[src/rtl/ex_branch_resolve_feedback.sv]
// EX-side branch resolution: checks in-order IF predictions against EX
// outcomes, trains the BHT, and redirects/flushes on a mispredict.
// Ports: clk, reset (async, active-high)
//   in : if_push/if_pc/if_pred_take/if_pred_target (IF prediction)
//        ex_resolve/ex_taken/ex_target (oldest branch outcome)
//   out: pc_jmp_feedback/pc_jmp_take/pc_stash_base (BHT training)
//        redirect_valid/redirect_pc, flush, full, resolve_err
// Optional: BRANCH_STATS_EN adds stat_resolved/stat_mispredict counters.
module ex_branch_resolve_feedback #(
    parameter int DEPTH        = 4,
    parameter int PTR_W        = 2,
    parameter int FLUSH_CYCLES = 2
) (
    input  logic        clk,
    input  logic        reset,
    input  logic        if_push,
    input  logic [31:0] if_pc,
    input  logic        if_pred_take,
    input  logic [31:0] if_pred_target,
    input  logic        ex_resolve,
    input  logic        ex_taken,
    input  logic [31:0] ex_target,
    output logic        pc_jmp_feedback,
    output logic        pc_jmp_take,
    output logic [31:0] pc_stash_base,
    output logic        redirect_valid,
    output logic [31:0] redirect_pc,
    output logic        flush,
    output logic        full,
    output logic        resolve_err
`ifdef BRANCH_STATS_EN
    ,
    output logic [31:0] stat_resolved,
    output logic [31:0] stat_mispredict
`endif
);

    typedef enum logic {
        ST_RUN,
        ST_RECOVER
    } state_e;

    localparam logic [PTR_W:0] FULL_CNT = (PTR_W + 1)'(DEPTH);
    localparam logic [3:0]     RC_LOAD  = 4'(FLUSH_CYCLES - 1);

    state_e            state_q, state_d;
    logic [PTR_W-1:0]  rd_ptr_q, rd_ptr_d;
    logic [PTR_W-1:0]  wr_ptr_q, wr_ptr_d;
    logic [PTR_W:0]    count_q, count_d;
    logic [3:0]        rc_q, rc_d;
    logic [31:0]       mem_pc_q [DEPTH];
    logic [31:0]       mem_pc_d [DEPTH];
    logic              mem_tk_q [DEPTH];
    logic              mem_tk_d [DEPTH];
    logic [31:0]       mem_tg_q [DEPTH];
    logic [31:0]       mem_tg_d [DEPTH];
    logic              fb_q, fb_d;
    logic              take_q, take_d;
    logic [31:0]       base_q, base_d;
    logic              rv_q, rv_d;
    logic [31:0]       rpc_q, rpc_d;
    logic              flush_q, flush_d;
    logic              err_q, err_d;
`ifdef BRANCH_STATS_EN
    logic [31:0]       sres_q, sres_d;
    logic [31:0]       smis_q, smis_d;
`endif

    logic              full_w;
    logic              resolve;
    logic              mispredict;
    logic              push_ok;
    logic [31:0]       head_pc;
    logic              head_tk;
    logic [31:0]       head_tg;

    assign full_w  = (count_q == FULL_CNT);
    assign head_pc = mem_pc_q[rd_ptr_q];
    assign head_tk = mem_tk_q[rd_ptr_q];
    assign head_tg = mem_tg_q[rd_ptr_q];

    always_comb begin
        state_d    = state_q;
        rd_ptr_d   = rd_ptr_q;
        wr_ptr_d   = wr_ptr_q;
        count_d    = count_q;
        rc_d       = rc_q;
        mem_pc_d   = mem_pc_q;
        mem_tk_d   = mem_tk_q;
        mem_tg_d   = mem_tg_q;
        fb_d       = 1'b0;
        take_d     = take_q;
        base_d     = base_q;
        rv_d       = 1'b0;
        rpc_d      = rpc_q;
        flush_d    = flush_q;
        err_d      = 1'b0;
        resolve    = 1'b0;
        mispredict = 1'b0;
        push_ok    = 1'b0;
`ifdef BRANCH_STATS_EN
        sres_d     = sres_q;
        smis_d     = smis_q;
`endif
        unique case (state_q)
            ST_RUN: begin
                resolve    = ex_resolve && (count_q != '0);
                mispredict = resolve &&
                             ((ex_taken != head_tk) ||
                              (ex_taken && (ex_target != head_tg)));
                err_d      = ex_resolve && (count_q == '0);
                if (resolve) begin
                    fb_d   = 1'b1;
                    take_d = ex_taken;
                    base_d = head_pc;
`ifdef BRANCH_STATS_EN
                    if (sres_q != '1) sres_d = sres_q + 32'd1;
`endif
                end
                if (mispredict) begin
                    // Younger entries and any same-cycle push are wrong-path.
                    rv_d     = 1'b1;
                    rpc_d    = ex_taken ? ex_target : head_pc + 32'd4;
                    rd_ptr_d = '0;
                    wr_ptr_d = '0;
                    count_d  = '0;
                    state_d  = ST_RECOVER;
                    flush_d  = 1'b1;
                    rc_d     = RC_LOAD;
`ifdef BRANCH_STATS_EN
                    if (smis_q != '1) smis_d = smis_q + 32'd1;
`endif
                end else begin
                    // A correct resolve frees the head slot this cycle.
                    push_ok = if_push && (!full_w || resolve);
                    if (push_ok) begin
                        mem_pc_d[wr_ptr_q] = if_pc;
                        mem_tk_d[wr_ptr_q] = if_pred_take;
                        mem_tg_d[wr_ptr_q] = if_pred_target;
                        wr_ptr_d = wr_ptr_q + PTR_W'(1);
                    end
                    if (resolve) rd_ptr_d = rd_ptr_q + PTR_W'(1);
                    if (push_ok && !resolve) begin
                        count_d = count_q + (PTR_W + 1)'(1);
                    end else if (!push_ok && resolve) begin
                        count_d = count_q - (PTR_W + 1)'(1);
                    end
                end
            end
            ST_RECOVER: begin
                if (rc_q == '0) begin
                    state_d = ST_RUN;
                    flush_d = 1'b0;
                end else begin
                    rc_d = rc_q - 4'd1;
                end
            end
            default: state_d = ST_RUN;
        endcase
    end

    always_ff @(posedge clk or posedge reset) begin
        if (reset) begin
            state_q  <= ST_RUN;
            rd_ptr_q <= '0;
            wr_ptr_q <= '0;
            count_q  <= '0;
            rc_q     <= '0;
            mem_pc_q <= '{default: '0};
            mem_tk_q <= '{default: '0};
            mem_tg_q <= '{default: '0};
            fb_q     <= 1'b0;
            take_q   <= 1'b0;
            base_q   <= '0;
            rv_q     <= 1'b0;
            rpc_q    <= '0;
            flush_q  <= 1'b0;
            err_q    <= 1'b0;
`ifdef BRANCH_STATS_EN
            sres_q   <= '0;
            smis_q   <= '0;
`endif
        end else begin
            state_q  <= state_d;
            rd_ptr_q <= rd_ptr_d;
            wr_ptr_q <= wr_ptr_d;
            count_q  <= count_d;
            rc_q     <= rc_d;
            mem_pc_q <= mem_pc_d;
            mem_tk_q <= mem_tk_d;
            mem_tg_q <= mem_tg_d;
            fb_q     <= fb_d;
            take_q   <= take_d;
            base_q   <= base_d;
            rv_q     <= rv_d;
            rpc_q    <= rpc_d;
            flush_q  <= flush_d;
            err_q    <= err_d;
`ifdef BRANCH_STATS_EN
            sres_q   <= sres_d;
            smis_q   <= smis_d;
`endif
        end
    end

    assign pc_jmp_feedback = fb_q;
    assign pc_jmp_take     = take_q;
    assign pc_stash_base   = base_q;
    assign redirect_valid  = rv_q;
    assign redirect_pc     = rpc_q;
    assign flush           = flush_q;
    assign full            = full_w;
    assign resolve_err     = err_q;
`ifdef BRANCH_STATS_EN
    assign stat_resolved   = sres_q;
    assign stat_mispredict = smis_q;
`endif

endmodule

[config.mk]
export PLATFORM = asap7
export DESIGN_NAME = ex_branch_resolve_feedback
export DESIGN_NICKNAME = d
export VERILOG_FILES = /design/src/rtl/ex_branch_resolve_feedback.sv
export SDC_FILE = /design/constraint.sdc
export NUM_CORES = 1
export LEC_CHECK = 0
export BUFFER_PORTS_ARGS = -buffer_cell BUFx2_ASAP7_75t_R
export CORE_MARGIN = 0.5
export CORE_UTILIZATION = 65
export CORNER = WC
export DETAILED_ROUTE_END_ITERATION = 10
export PLACE_DENSITY = 0.93
export SYNTH_ARGS = -nofsm -noshare
export SYNTH_HDL_FRONTEND = slang
export SYNTH_SLANG_ARGS = --single-unit
[constraint.sdc]
# times in ps, capacitances in fF
create_clock -name clk -period 4540 [get_ports clk]
set_clock_uncertainty 5 [all_clocks]
set_input_delay 908 -clock clk [delete_from_list [all_inputs] [get_ports clk]]
set_output_delay 908 -clock clk [all_outputs]
set_load 1 [all_outputs]
==> results of run 1 <==
area by class of cell:
class                   count  area [µm²]  share of cell area, %
well taps                 152        4.43                   1.43
tie cells                 341        14.9                   4.80
multi-input cells        1245         126                   40.6
repair buffers            195        14.7                   4.72
inverters                 276        12.2                   3.92
flip-flops and latches    341         129                   41.6
clock buffers              64        8.89                   2.86
routing by layer:
metal / share of wire (%) / wire [µm]
M7: 0 / 0
M4: 20 / 1230
M2: 29 / 1810
M3: 49 / 3060
M6: 0 / 0
M5: 2.8 / 176
worst max-delay path, stage by stage:
cell and delay (ps):
BUFx2 25, NOR2x1 15, OA211x2 68, AOI21x1 20, AND5x1 64, AND4x1 47, AND4x2 69, AO21x2 141
BUFx3 158, BUFx2 154, OA21x2 70
metrics by stage:
stage               setup WS (ps)  total power [mW]  cell area [µm²]
floorplan                    1961             0.305              295
global route                 2850             0.394              311
CTS                          2878             0.380              311
global placement             2739             0.326              302
finish                       2860             0.383              311
detailed placement           2735             0.330              302
logic make-up after synthesis:
logic type	synth area share (%)
AND/OR/NAND/NOR	20.3
flip-flops	46.2
AO/OA/AOI/OAI	22.8
XOR/XNOR	1.96
buffers and inverters	8.66
adder cells (fa/ha/maj)	0.0730
other	0.0156
state kept, by name, summed over array words and instances (netlist names):
signal	flops
count_q	3
rd_ptr_q	2
state_q	1
pc_jmp_take	1
mem_tk_q	4
wr_ptr_q	2
redirect_pc	32
flush	1
redirect_valid	1
pc_stash_base	32
resolve_err	1
mem_pc_q	128
mem_tg_q	128
pc_jmp_feedback	1
rc_q	4
cells in the mapped netlist (31+ instances only):
library cell | number | area (µm²)
AND3x1 | 31 | 2.71
AOI21x1 | 167 | 19.5
OA21x2 | 184 | 18.8
OR2x2 | 43 | 3.76
AND2x2 | 213 | 18.6
BUFx2 | 72 | 5.25
NAND2x1 | 226 | 19.8
OA211x2 | 86 | 10.0
OR3x1 | 32 | 2.80
INVx1 | 275 | 12.0
NOR2x1 | 44 | 3.85
DFFASRHQNx1 | 341 | 129
AO21x1 | 98 | 8.57
how the worst max path moves through the flow:
stage	end	depth (start not counted)	from	slack [ps]
finish	mem_tg_q[21]	11	ex_target[24]	2860
global route	mem_tg_q[14]	11	ex_target[9]	2850
CTS	mem_pc_q[30]	11	ex_target[24]	2878
detailed placement	mem_tg_q[17]	11	ex_target[24]	2735
global placement	mem_tg_q[6]	11	ex_target[24]	2739
floorplan	count_q[0]	1	reset	1961
power by group:
| group | internal, mW | total, mW | switching (mW) |
|---|---|---|---|
| Combinational | 0.0914 | 0.188 | 0.0946 |
| Clock | 0.0279 | 0.0511 | 0.0231 |
| Sequential | 0.123 | 0.144 | 0.0203 |
| Total | 0.242 | 0.383 | 0.138 |
cells in the final DEF (no fill, tap or decap), drive strengths merged:
cell,Yosys,routed
INV,276,276
OR3,32,32
AOI211,11,11
OA222,2,2
AND2,213,213
AND3,31,31
NOR3,5,5
NAND2,228,228
AOI21,167,167
AO32,2,2
NOR2,44,44
AO211,3,3
AO21,99,99
XOR2,12,12
XNOR2,22,22
OA33,1,1
OA22,2,2
OR4,2,2
TIEHI,1,341
AND4,14,14
AOI221,2,2
BUF,124,259
NAND3,8,8
DFFASRHQN,341,341
OR2,43,43
AO221,2,2
AO22,2,2
FA,1,1
OAI21,18,18
OA21,184,184
OA211,86,86
AND5,8,8
AOI22,1,1
==> reports/qor.yml, run 1 <==
run_status:
  status: "completed"
place:
  port_buffers: 171
  place_congestion: 0.587
  place_inst: 2550
  dp_hpwl_um: 4410
sta:
  hold_viol: 0
  rsz0062_at_grt: "false"
  slew_violations: 0
  worst_pin_slew_ps: 296
  post-route-min-period_ps: 1680
  final.setup.tns_ps: 0
  period_share_pct: 37.0
  relSlewSlack_pct: 7.49
  setup_viol: 0
  holdWs_ps: 76.1
  fmax_ghz: 0.595
clock_network:
  cts_setup_buffers: 0
  clock_path_buffers: 3
  root_buffer: "BUFx4"
  clock-sinks: 341
  cts_buffers: 40
  cts_tree: "built"
  holdBufCountCts: 0
  cts_resized: 0
  h-tree-depth: 2
  clk_transition_reported_paths_ps: 23
  clock_latency_ps: 144
final_layout:
  areaGrowthSynthToFinish_pct: 11.0
  final_util_pct: 73.2
  fin_cells: 2614
  nFillCells: 1930
  fin_nets: 2543
  drive_above_1_share_pct: 34.0
  antenna_cells: 0
hold_path:
  min_path_type: "flip-flop to flip-flop"
  min_to: "mem_tg_q[124]"
  min_from: "mem_tg_q[124]"
  hold_path_depth: 1
global_route:
  grt_usage_pct: 15.9
  m3_usage_pct: 31.8
  grt_pass1_wl_um: 9680
  grtUsagem2_pct: 38.6
  overflow: 0
  grt_pass1_vias: 17871
  grt_max_degree: 91
  gr-usage-m4_pct: 5.32
  grt_busiest_layer: "M2"
floorplan:
  dieWidth_um: 21.7
  ios: 172
  rows: 76
  core_area_um2: 424
  dieArea_um2: 473
  start_util_pct: 65.9
  die_y_um: 21.7
route:
  drt-pass1-iter-count: 4
  drc: 0
  vias: 19824
  avgRoutedWirePerCell_um: 2.40
  initialDrtViolationCount: 520
  drt_wl_total_um: 6280
  ant_nets: 0
  avgViaCountPerCell: 7.58
critical_path:
  reg2reg_depth: 12
  path_class: "primary input to flip-flop"
  cp_max_fo: 51
  cp.required_ps: 4642
  timing.rr.end: "mem_tg_q[21]"
  cp-end-kind: "flip-flop"
  arrival_ps: 1782
  reg2reg_slack_ps: 3212
  timing.rr.start: "rd_ptr_q[0]"
  setup.worst_path.start_class: "primary input"
synth:
  synth-main-ff-cell: "DFFASRHQNx1"
  ys_ff_latch: 341
  ys.warnings.count: 1
  avgSynthCellArea_um2: 0.141
  netlist_instances: 1987
  ys_async_sr_fraction_pct: 100
  ys_seq_area_share_pct: 46.2
  synth.distinct_cells: 44
  synth.cell_area_um2: 280
power_and_ir_drop:
  leakagePower_nw: 2890
  power.density_nw_per_um2: 1230
  ir_drop_mv: 0.579
run:
  maxCapViolations: 0
No activity file was read; power rests on OpenSTA's default activity.
==> inputs of run 2 (changes only) <==
Settings changed: CORE_UTILIZATION 65 to 55, PLACE_DENSITY 0.93 to 0.85.
Clock period 4540 ps to 1450 ps, I/O delays scaled along.
==> run 2 against run 1 <==
  * Total power rose to 3.1 times the previous value
  * Critical path depth down 1
  * Hold slack better by 0.30 ps
  * Critical path type is now flip-flop to flip-flop
  * Clock power rose to 2.9 times the previous value
  * Sequential share of layout area up 0.15 points
  * Non-clock buffer count up 2
  * Setup slack worse by 2400 ps
  * Final cell count down 0.65%
  * Design area down 0.35%
  * Combinational power rose to 3.1 times the previous value
  * Via count down 2.7%
==> reports/qor.yml, run 2 (synthesis gave the netlist of run 1 again) <==
critical_path:
  setup.worst_path.start_class: "flip-flop"
  cp_max_fo: 85  # +67%
  slowest_delay_ps: 141  # -18 ps
  reg2reg_depth: 10  # -2
  cp_cell_sequence: "BUFx6f -> OA211x2 -> AO21x1 -> AND5x1 -> AND4x1 -> AND4x2 -> AO21x2 -> NAND2x2 -> BUFx5 -> AOI21x1"
  timing.rr.end: "mem_tg_q[46]"
  crit_end: "mem_tg_q[46]"
  timing.rr.start: "rd_ptr_q[0]"
  reg2reg_slack_ps: 460  # -2752 ps
  path_class: "flip-flop to flip-flop"
  cp-startpoint: "rd_ptr_q[0]"
  cp.required_ps: 1530  # -3111 ps
  slowest_stage: "DFFASRHQNx1"
  cp-end-kind: "flip-flop"
  arrival_ps: 1070  # -711 ps
clock_network:
  clock_path_buffers: 3  # unchanged
  root_buffer: "BUFx8"
  holdBufCountCts: 0  # unchanged
  clock-sinks: 341  # unchanged
  cts_setup_buffers: 0  # unchanged
  clk_transition_reported_paths_ps: 23  # about the same
  cts_buffers: 19  # -53%
  h-tree-depth: 1  # -1
  clock_latency_ps: 130  # -14 ps
  cts_resized: 0  # unchanged
  cts_tree: "built"
final_layout:
  antenna_cells: 0  # unchanged
  fin_nets: 2524  # -0.75%
  final_util_pct: 61.5  # -12 points
  areaGrowthSynthToFinish_pct: 10.7
  layout_common_cells: "341 x DFFASRHQNx1, 341 x TIEHIx1, 273 x INVx1, 226 x NAND2x1, 213 x AND2x2"
  drive_above_1_share_pct: 33.2  # -0.84 points
  top_regs: "mem_pc_q: 128 flops, mem_tg_q: 128 flops"
  fin_cells: 2597  # -0.65%
hold_path:
  hold_path_depth: 1  # unchanged
  min_path_type: "flip-flop to flip-flop"
sta:
  fmax_ghz: 1.01
  post-route-min-period_ps: 990
  hold_viol: 0  # unchanged
  period_share_pct: 68.3
  final.setup.tns_ps: 0  # unchanged
  relSlewSlack_pct: 13.1  # +5.6 points
  slew_violations: 0  # unchanged
  rsz0062_at_grt: "false"
  worst_pin_slew_ps: 278  # -18.1 ps
  holdWs_ps: 76.4  # +0.298 ps
  setup_viol: 0  # unchanged
route:
  drt-pass1-iter-count: 4  # unchanged
  vias: 19295  # -2.7%
  initialDrtViolationCount: 680  # +31%
  ant_nets: 0  # unchanged
  avgRoutedWirePerCell_um: 2.33  # -2.7%
  drc: 0  # unchanged
  avgViaCountPerCell: 7.43  # -2.0%
  drt_wl_total_um: 6060  # -3.4%
power_and_ir_drop:
  p_total_mw: 1.17  # +210%
  ir_drop_mv: 1.62  # +180%
  power.density_nw_per_um2: 3790  # +210%
  leakagePower_nw: 2890  # about the same
floorplan:
  start_util_pct: 55.6  # -10 points
  core_area_um2: 503  # +19%
  die_y_um: 23.6  # +8.3%
  dieWidth_um: 23.6  # +8.3%
  ios: 172  # unchanged
  rows: 83  # +9.2%
  dieArea_um2: 555  # +17%
global_route:
  grt_pass1_vias: 17332  # -3.0%
  overflow: 0  # unchanged
  grt_max_degree: 86  # -5.5%
  grt_usage_pct: 13.1  # -2.8 points
  grt_pass1_wl_um: 9370  # -3.2%
run:
  maxCapViolations: 0  # unchanged
place:
  port_buffers: 171  # unchanged
  place_inst: 2566  # +0.63%
  dp_hpwl_um: 4320  # -2.0%
  place_congestion: 0.578  # -1.7%
run_status:
  status: "completed"
==> run 2: changes by cell type in the layout (fill, tap and decap cells not counted) <==
cell	change
BUFx10	+3
BUFx5	-2
INVx3	+2
INVx6	+1
BUFx4	-5
BUFx16f	+16
BUFx2	-15
BUFx3	+1
INVx4	-1
INVx5	+2
BUFx8	-36
BUFx6f	+3
==> run 2: report_power, final <==
part / total [mW] / leakage [nW] / internal, mW / switching (mW)
registers: 0.450 / 893 / 0.385 / 0.0635
logic: 0.574 / 1840 / 0.286 / 0.286
clock network: 0.150 / 149 / 0.0765 / 0.0734
total: 1.17 / 2890 / 0.748 / 0.423
==> run 2: critical path: cells and delay by family (launching register included) <==
kind | cells | cell delay [ps]
and+or+nand+nor | 4 | 280
AOI/OAI and AO/OA | 4 | 231
buffers and inverters | 2 | 208
DFF | 1 | 141
==> run 2: area by class of cell <==
| type | instances | area, µm² |
|---|---|---|
| inverter | 276 | 12.2 |
| sequential | 341 | 129 |
| tie | 341 | 14.9 |
| multi-input combinational | 1245 | 126 |
| clock buffer | 27 | 6.74 |
| timing repair buffer | 197 | 15.0 |
| fill | 2434 | 194 |
| tap | 166 | 4.84 |
| clock inverter | 4 | 0.350 |
==> run 2: stage by stage <==
| stage | setup slack, ps | area, µm² |
|---|---|---|
| 3_3_place_gp | 480 | 302 |
| 2_1_floorplan | 335 | 295 |
| 5_1_grt | 443 | 309 |
| 4_1_cts | 489 | 309 |
| 6_report | 460 | 309 |
| 3_5_place_dp | 471 | 302 |
==> run 2: worst min path at each step <==
| stage | slack, ps | from | endpoint |
|---|---|---|---|
| floorplan | 73 | mem_tg_q[101] | mem_tg_q[101] |
| global placement | 76 | mem_tg_q[124] | mem_tg_q[124] |
| detailed placement | 77 | mem_tg_q[60] | mem_tg_q[60] |
| CTS | 77 | mem_tg_q[98] | mem_tg_q[98] |
| global route | 79 | mem_tg_q[16] | mem_tg_q[16] |
| finish | 76 | mem_tg_q[8] | mem_tg_q[8] |
==> run 2: layer usage <==
layer | global-route usage [%] | vias to the layer above | routed length [µm]
M1 | - | 6932 | -
M2 | 33.2 | 10621 | 1960
M3 | 26.2 | 1578 | 2940
M4 | 2.82 | 164 | 984
M5 | 2.54 | 0 | 172
M6 | 0 | 0 | 0
M7 | 0 | - | 0
==> inputs of run 3 (changes only) <==
Settings changed: ABC_AREA from default to 1, CORE_UTILIZATION 55 to 56.
Clock period 1450 ps to 800 ps, I/O delays scaled along.
==> run 3 against run 2 <==
  * The flow now finishes with violations (negative setup slack)
  * Highest routed layer unchanged
  * Critical path depth up 5
  * Global-route usage rose by 0.94 points
  * Final cell count increased by 34%
  * Setup slack worse by 460 ps
  * Synthesized area rose by 33%
  * Register-to-register slack worse by 460 ps
  * Clock-buffer cell count rose by 4
  * Design area up 30%
  * Sequential power grew 63%
  * Synthesized cell count grew 44%
  * Sequential share of layout area is 9.7 points lower
  * Routed wire length up 37%
==> reports/qor.yml, run 3 <==
run_status:
  status: "complete, but fails checks"
  violations: "negative setup slack"
synth:
  synth_top_area_cell: "DFFASRHQNx1"
  ys.warnings.count: 1  # unchanged
  synth.cell_area_um2: 371  # +33%
  synthTopCellsByArea: "DFFASRHQNx1 35%, OAI21x1 15%, NAND3x1 12%, NAND2x1 11%, NOR2x1 6.1%"
  avgSynthCellArea_um2: 0.130  # -7.7%
  synth.top_cell.area_share_pct: 34.9  # -11 points
  ys_seq_area_share_pct: 34.9  # -11 points
  synth_commonest_cells: "461 x OAI21x1, 455 x NAND2x1, 444 x INVx1"
  synth.distinct_cells: 35  # -20%
  synth-main-ff-cell: "DFFASRHQNx1"
  netlist_instances: 2854  # +44%
  ys_async_sr_fraction_pct: 100  # unchanged
  yosysMostFrequentCell: "OAI21x1"
  ys_ff_latch: 341  # unchanged
place:
  dp_hpwl_um: 6020  # +39%
  pre_cts_ws_ps: 24.0  # -447 ps
  place_inst: 3446  # +34%
  place_congestion: 0.608  # +5.4%
  port_buffers: 171  # unchanged
critical_path:
  cp.required_ps: 891  # -640 ps
  setup.worst_path.start_class: "flip-flop"
  cp_max_fo: 43  # -49%
  path_class: "flip-flop to flip-flop"
  cp-end-kind: "flip-flop"
  reg2reg_slack_ps: -4  # -465 ps
  arrival_ps: 895  # -175 ps
route:
  dr_wl_m3_um: 4240  # +44%
  vias: 25613  # +33%
  ant_nets: 0  # unchanged
  wl_m4_um: 1360  # +38%
  avgRoutedWirePerCell_um: 2.39  # +2.2%
  drc: 0  # unchanged
  drt_wl_total_um: 8320  # +37%
  avgViaCountPerCell: 7.35  # -1.1%
  drt-pass1-iter-count: 6  # +2
  initialDrtViolationCount: 598  # -12%
  wl_m2_um: 2570  # +31%
global_route:
  gr-usage-m4_pct: 3.49  # +0.66 points
  grt_usage_pct: 14.0  # +0.94 points
  m3_usage_pct: 29.8  # +3.6 points
  grtUsagem2_pct: 33.4  # +0.26 points
  grt_pass1_vias: 22758  # +31%
  grt_pass1_wl_um: 12600  # +35%
  grt_max_degree: 74  # -14%
  overflow: 0  # unchanged
  grt_busiest_layer: "M2"
final_layout:
  final_common_cell: "OAI21x1"
  drive_above_1_share_pct: 12.1  # -21 points
  fin_cells: 3485  # +34%
  fin_nets: 3336  # +32%
  layout_common_cells: "461 x OAI21x1, 454 x NAND2x1, 436 x INVx1, 341 x DFFASRHQNx1, 341 x TIEHIx1"
  top_regs: "mem_pc_q: 128 flops, mem_tg_q: 128 flops"
  antenna_cells: 0  # unchanged
  areaGrowthSynthToFinish_pct: 8.86
run:
  maxCapViolations: 0  # unchanged
floorplan:
  core_area_um2: 658  # +31%
  start_util_pct: 56.3  # +0.78 points
  dieWidth_um: 26.7  # +13%
  ios: 172  # unchanged
  die_y_um: 26.7  # +13%
  rows: 95  # +14%
  dieArea_um2: 714  # +29%
power_and_ir_drop:
  leakagePower_nw: 3290  # +14%
  power.density_nw_per_um2: 6740  # +78%
  ir_drop_mv: 4.47  # +180%
clock_network:
  clock_latency_ps: 135  # +5 ps
  clock-sinks: 341  # unchanged
  cts_setup_buffers: 0  # unchanged
  cts_buffers: 21  # +2
  clock_path_buffers: 3  # unchanged
  cts_tree: "built"
  clk_transition_reported_paths_ps: 25  # +2 ps
  h-tree-depth: 1  # unchanged
  holdBufCountCts: 0  # unchanged
  root_buffer: "BUFx8"
sta:
  post-route-worst-setup-slack_ps: -4.47  # -465 ps
  relSlewSlack_pct: 18.5  # +5.4 points
  hold_viol: 0  # unchanged
  worst_pin_slew_ps: 261  # -17.1 ps
  post-route-min-period_ps: 804  # -185 ps
  fmax_ghz: 1.24  # +23%
  setup_viol: 1  # +1
  rsz0062_at_grt: "true"
  final.setup.tns_ps: -4.47  # -4.47 ps
  slew_violations: 0  # unchanged
  period_share_pct: 101  # +32 points
hold_path:
  min_path_type: "primary input to flip-flop"
run 3: repair_timing:
item                       in CTS  in global routing
resized for setup               0                 10
setup endpoints to repair       0                194
hold endpoints to repair        0                  0
run 3: layout make-up:
type	instances	area, µm²
tie	341	14.9
clock inverter	6	0.860
inverter	446	20.0
multi-input combinational	1804	199
fill	3288	254
sequential	341	129
tap	238	6.94
clock buffer	31	7.83
timing repair buffer	278	24.6
run 3: logic make-up (layout without fill, tap and decap cells):
| group | Yosys count | count (layout) | synth area share, % |
|---|---|---|---|
| xor gates and xnor gates | 14 | 14 | 0.606 |
| DFF | 341 | 341 | 34.9 |
| AOI/OAI and AO/OA | 738 | 738 | 22.6 |
| buffers and inverters | 708 | 761 | 11.4 |
| adders and majority gates | 1 | 1 | 0.0551 |
| other | 1 | 341 | 0.0118 |
| and+or+nand+nor | 1051 | 1051 | 30.4 |
run 3: power breakdown:
| group | total, mW | internal (mW) | switching [mW] |
|---|---|---|---|
| combinational | 1.68 | 0.566 | 1.11 |
| clock | 0.311 | 0.163 | 0.147 |
| sequential | 0.734 | 0.629 | 0.104 |
run 3: path summary, 6_finish.rpt:
path	from	endpoint	depth (start not counted)
setup reg to reg	rd_ptr_q[1]	redirect_pc[13]	15
setup / recovery	rd_ptr_q[1]	redirect_pc[13]	15
max in group asynchronous	reset	mem_pc_q[86]	3
min in group asynchronous	reset	redirect_pc[7]	2
hold / removal	ex_resolve	resolve_err	2
hold reg to reg	redirect_pc[3]	redirect_pc[3]	1
run 3: critical path, stage by stage, from the launching register on:
cell and delay, ps:
DFFASRHQNx1 115, BUFx2 57, BUFx8 71, OAI21x1 42
NOR2x1 34, NOR3x1 32, NOR2x1 27, NAND2x1 26
NOR3x1 36, NAND3x1 23, OAI21x1 37, BUFx3 55
NOR2x1 25, BUFx10 64, AND2x2 54, NOR2x1 15
run 3: per-stage QoR:
| stage | area (µm²) | total power [mW] | util (%) | hold slack [ps] |
|---|---|---|---|---|
| final | 404 | 2.72 | 61.3 | 49.1 |
| after global routing | 404 | 2.81 | 61.3 | 44.0 |
| after CTS | 403 | 2.70 | 61.2 | 45.2 |
| after detailed placement | 394 | 2.40 | 59.9 | 78.2 |
| after global placement | 394 | 2.38 | 59.9 | 77.5 |
| after floorplan | 386 | 2.17 | - | 74.1 |
run 3: metal layers:
metal  vias to the layer above  part of all wire, %
M4                         140                   16
M7                           -                    0
M1                        9354                    -
M3                        2079                   51
M6                           0                    0
M5                           0                  1.7
M2                       14040                   31
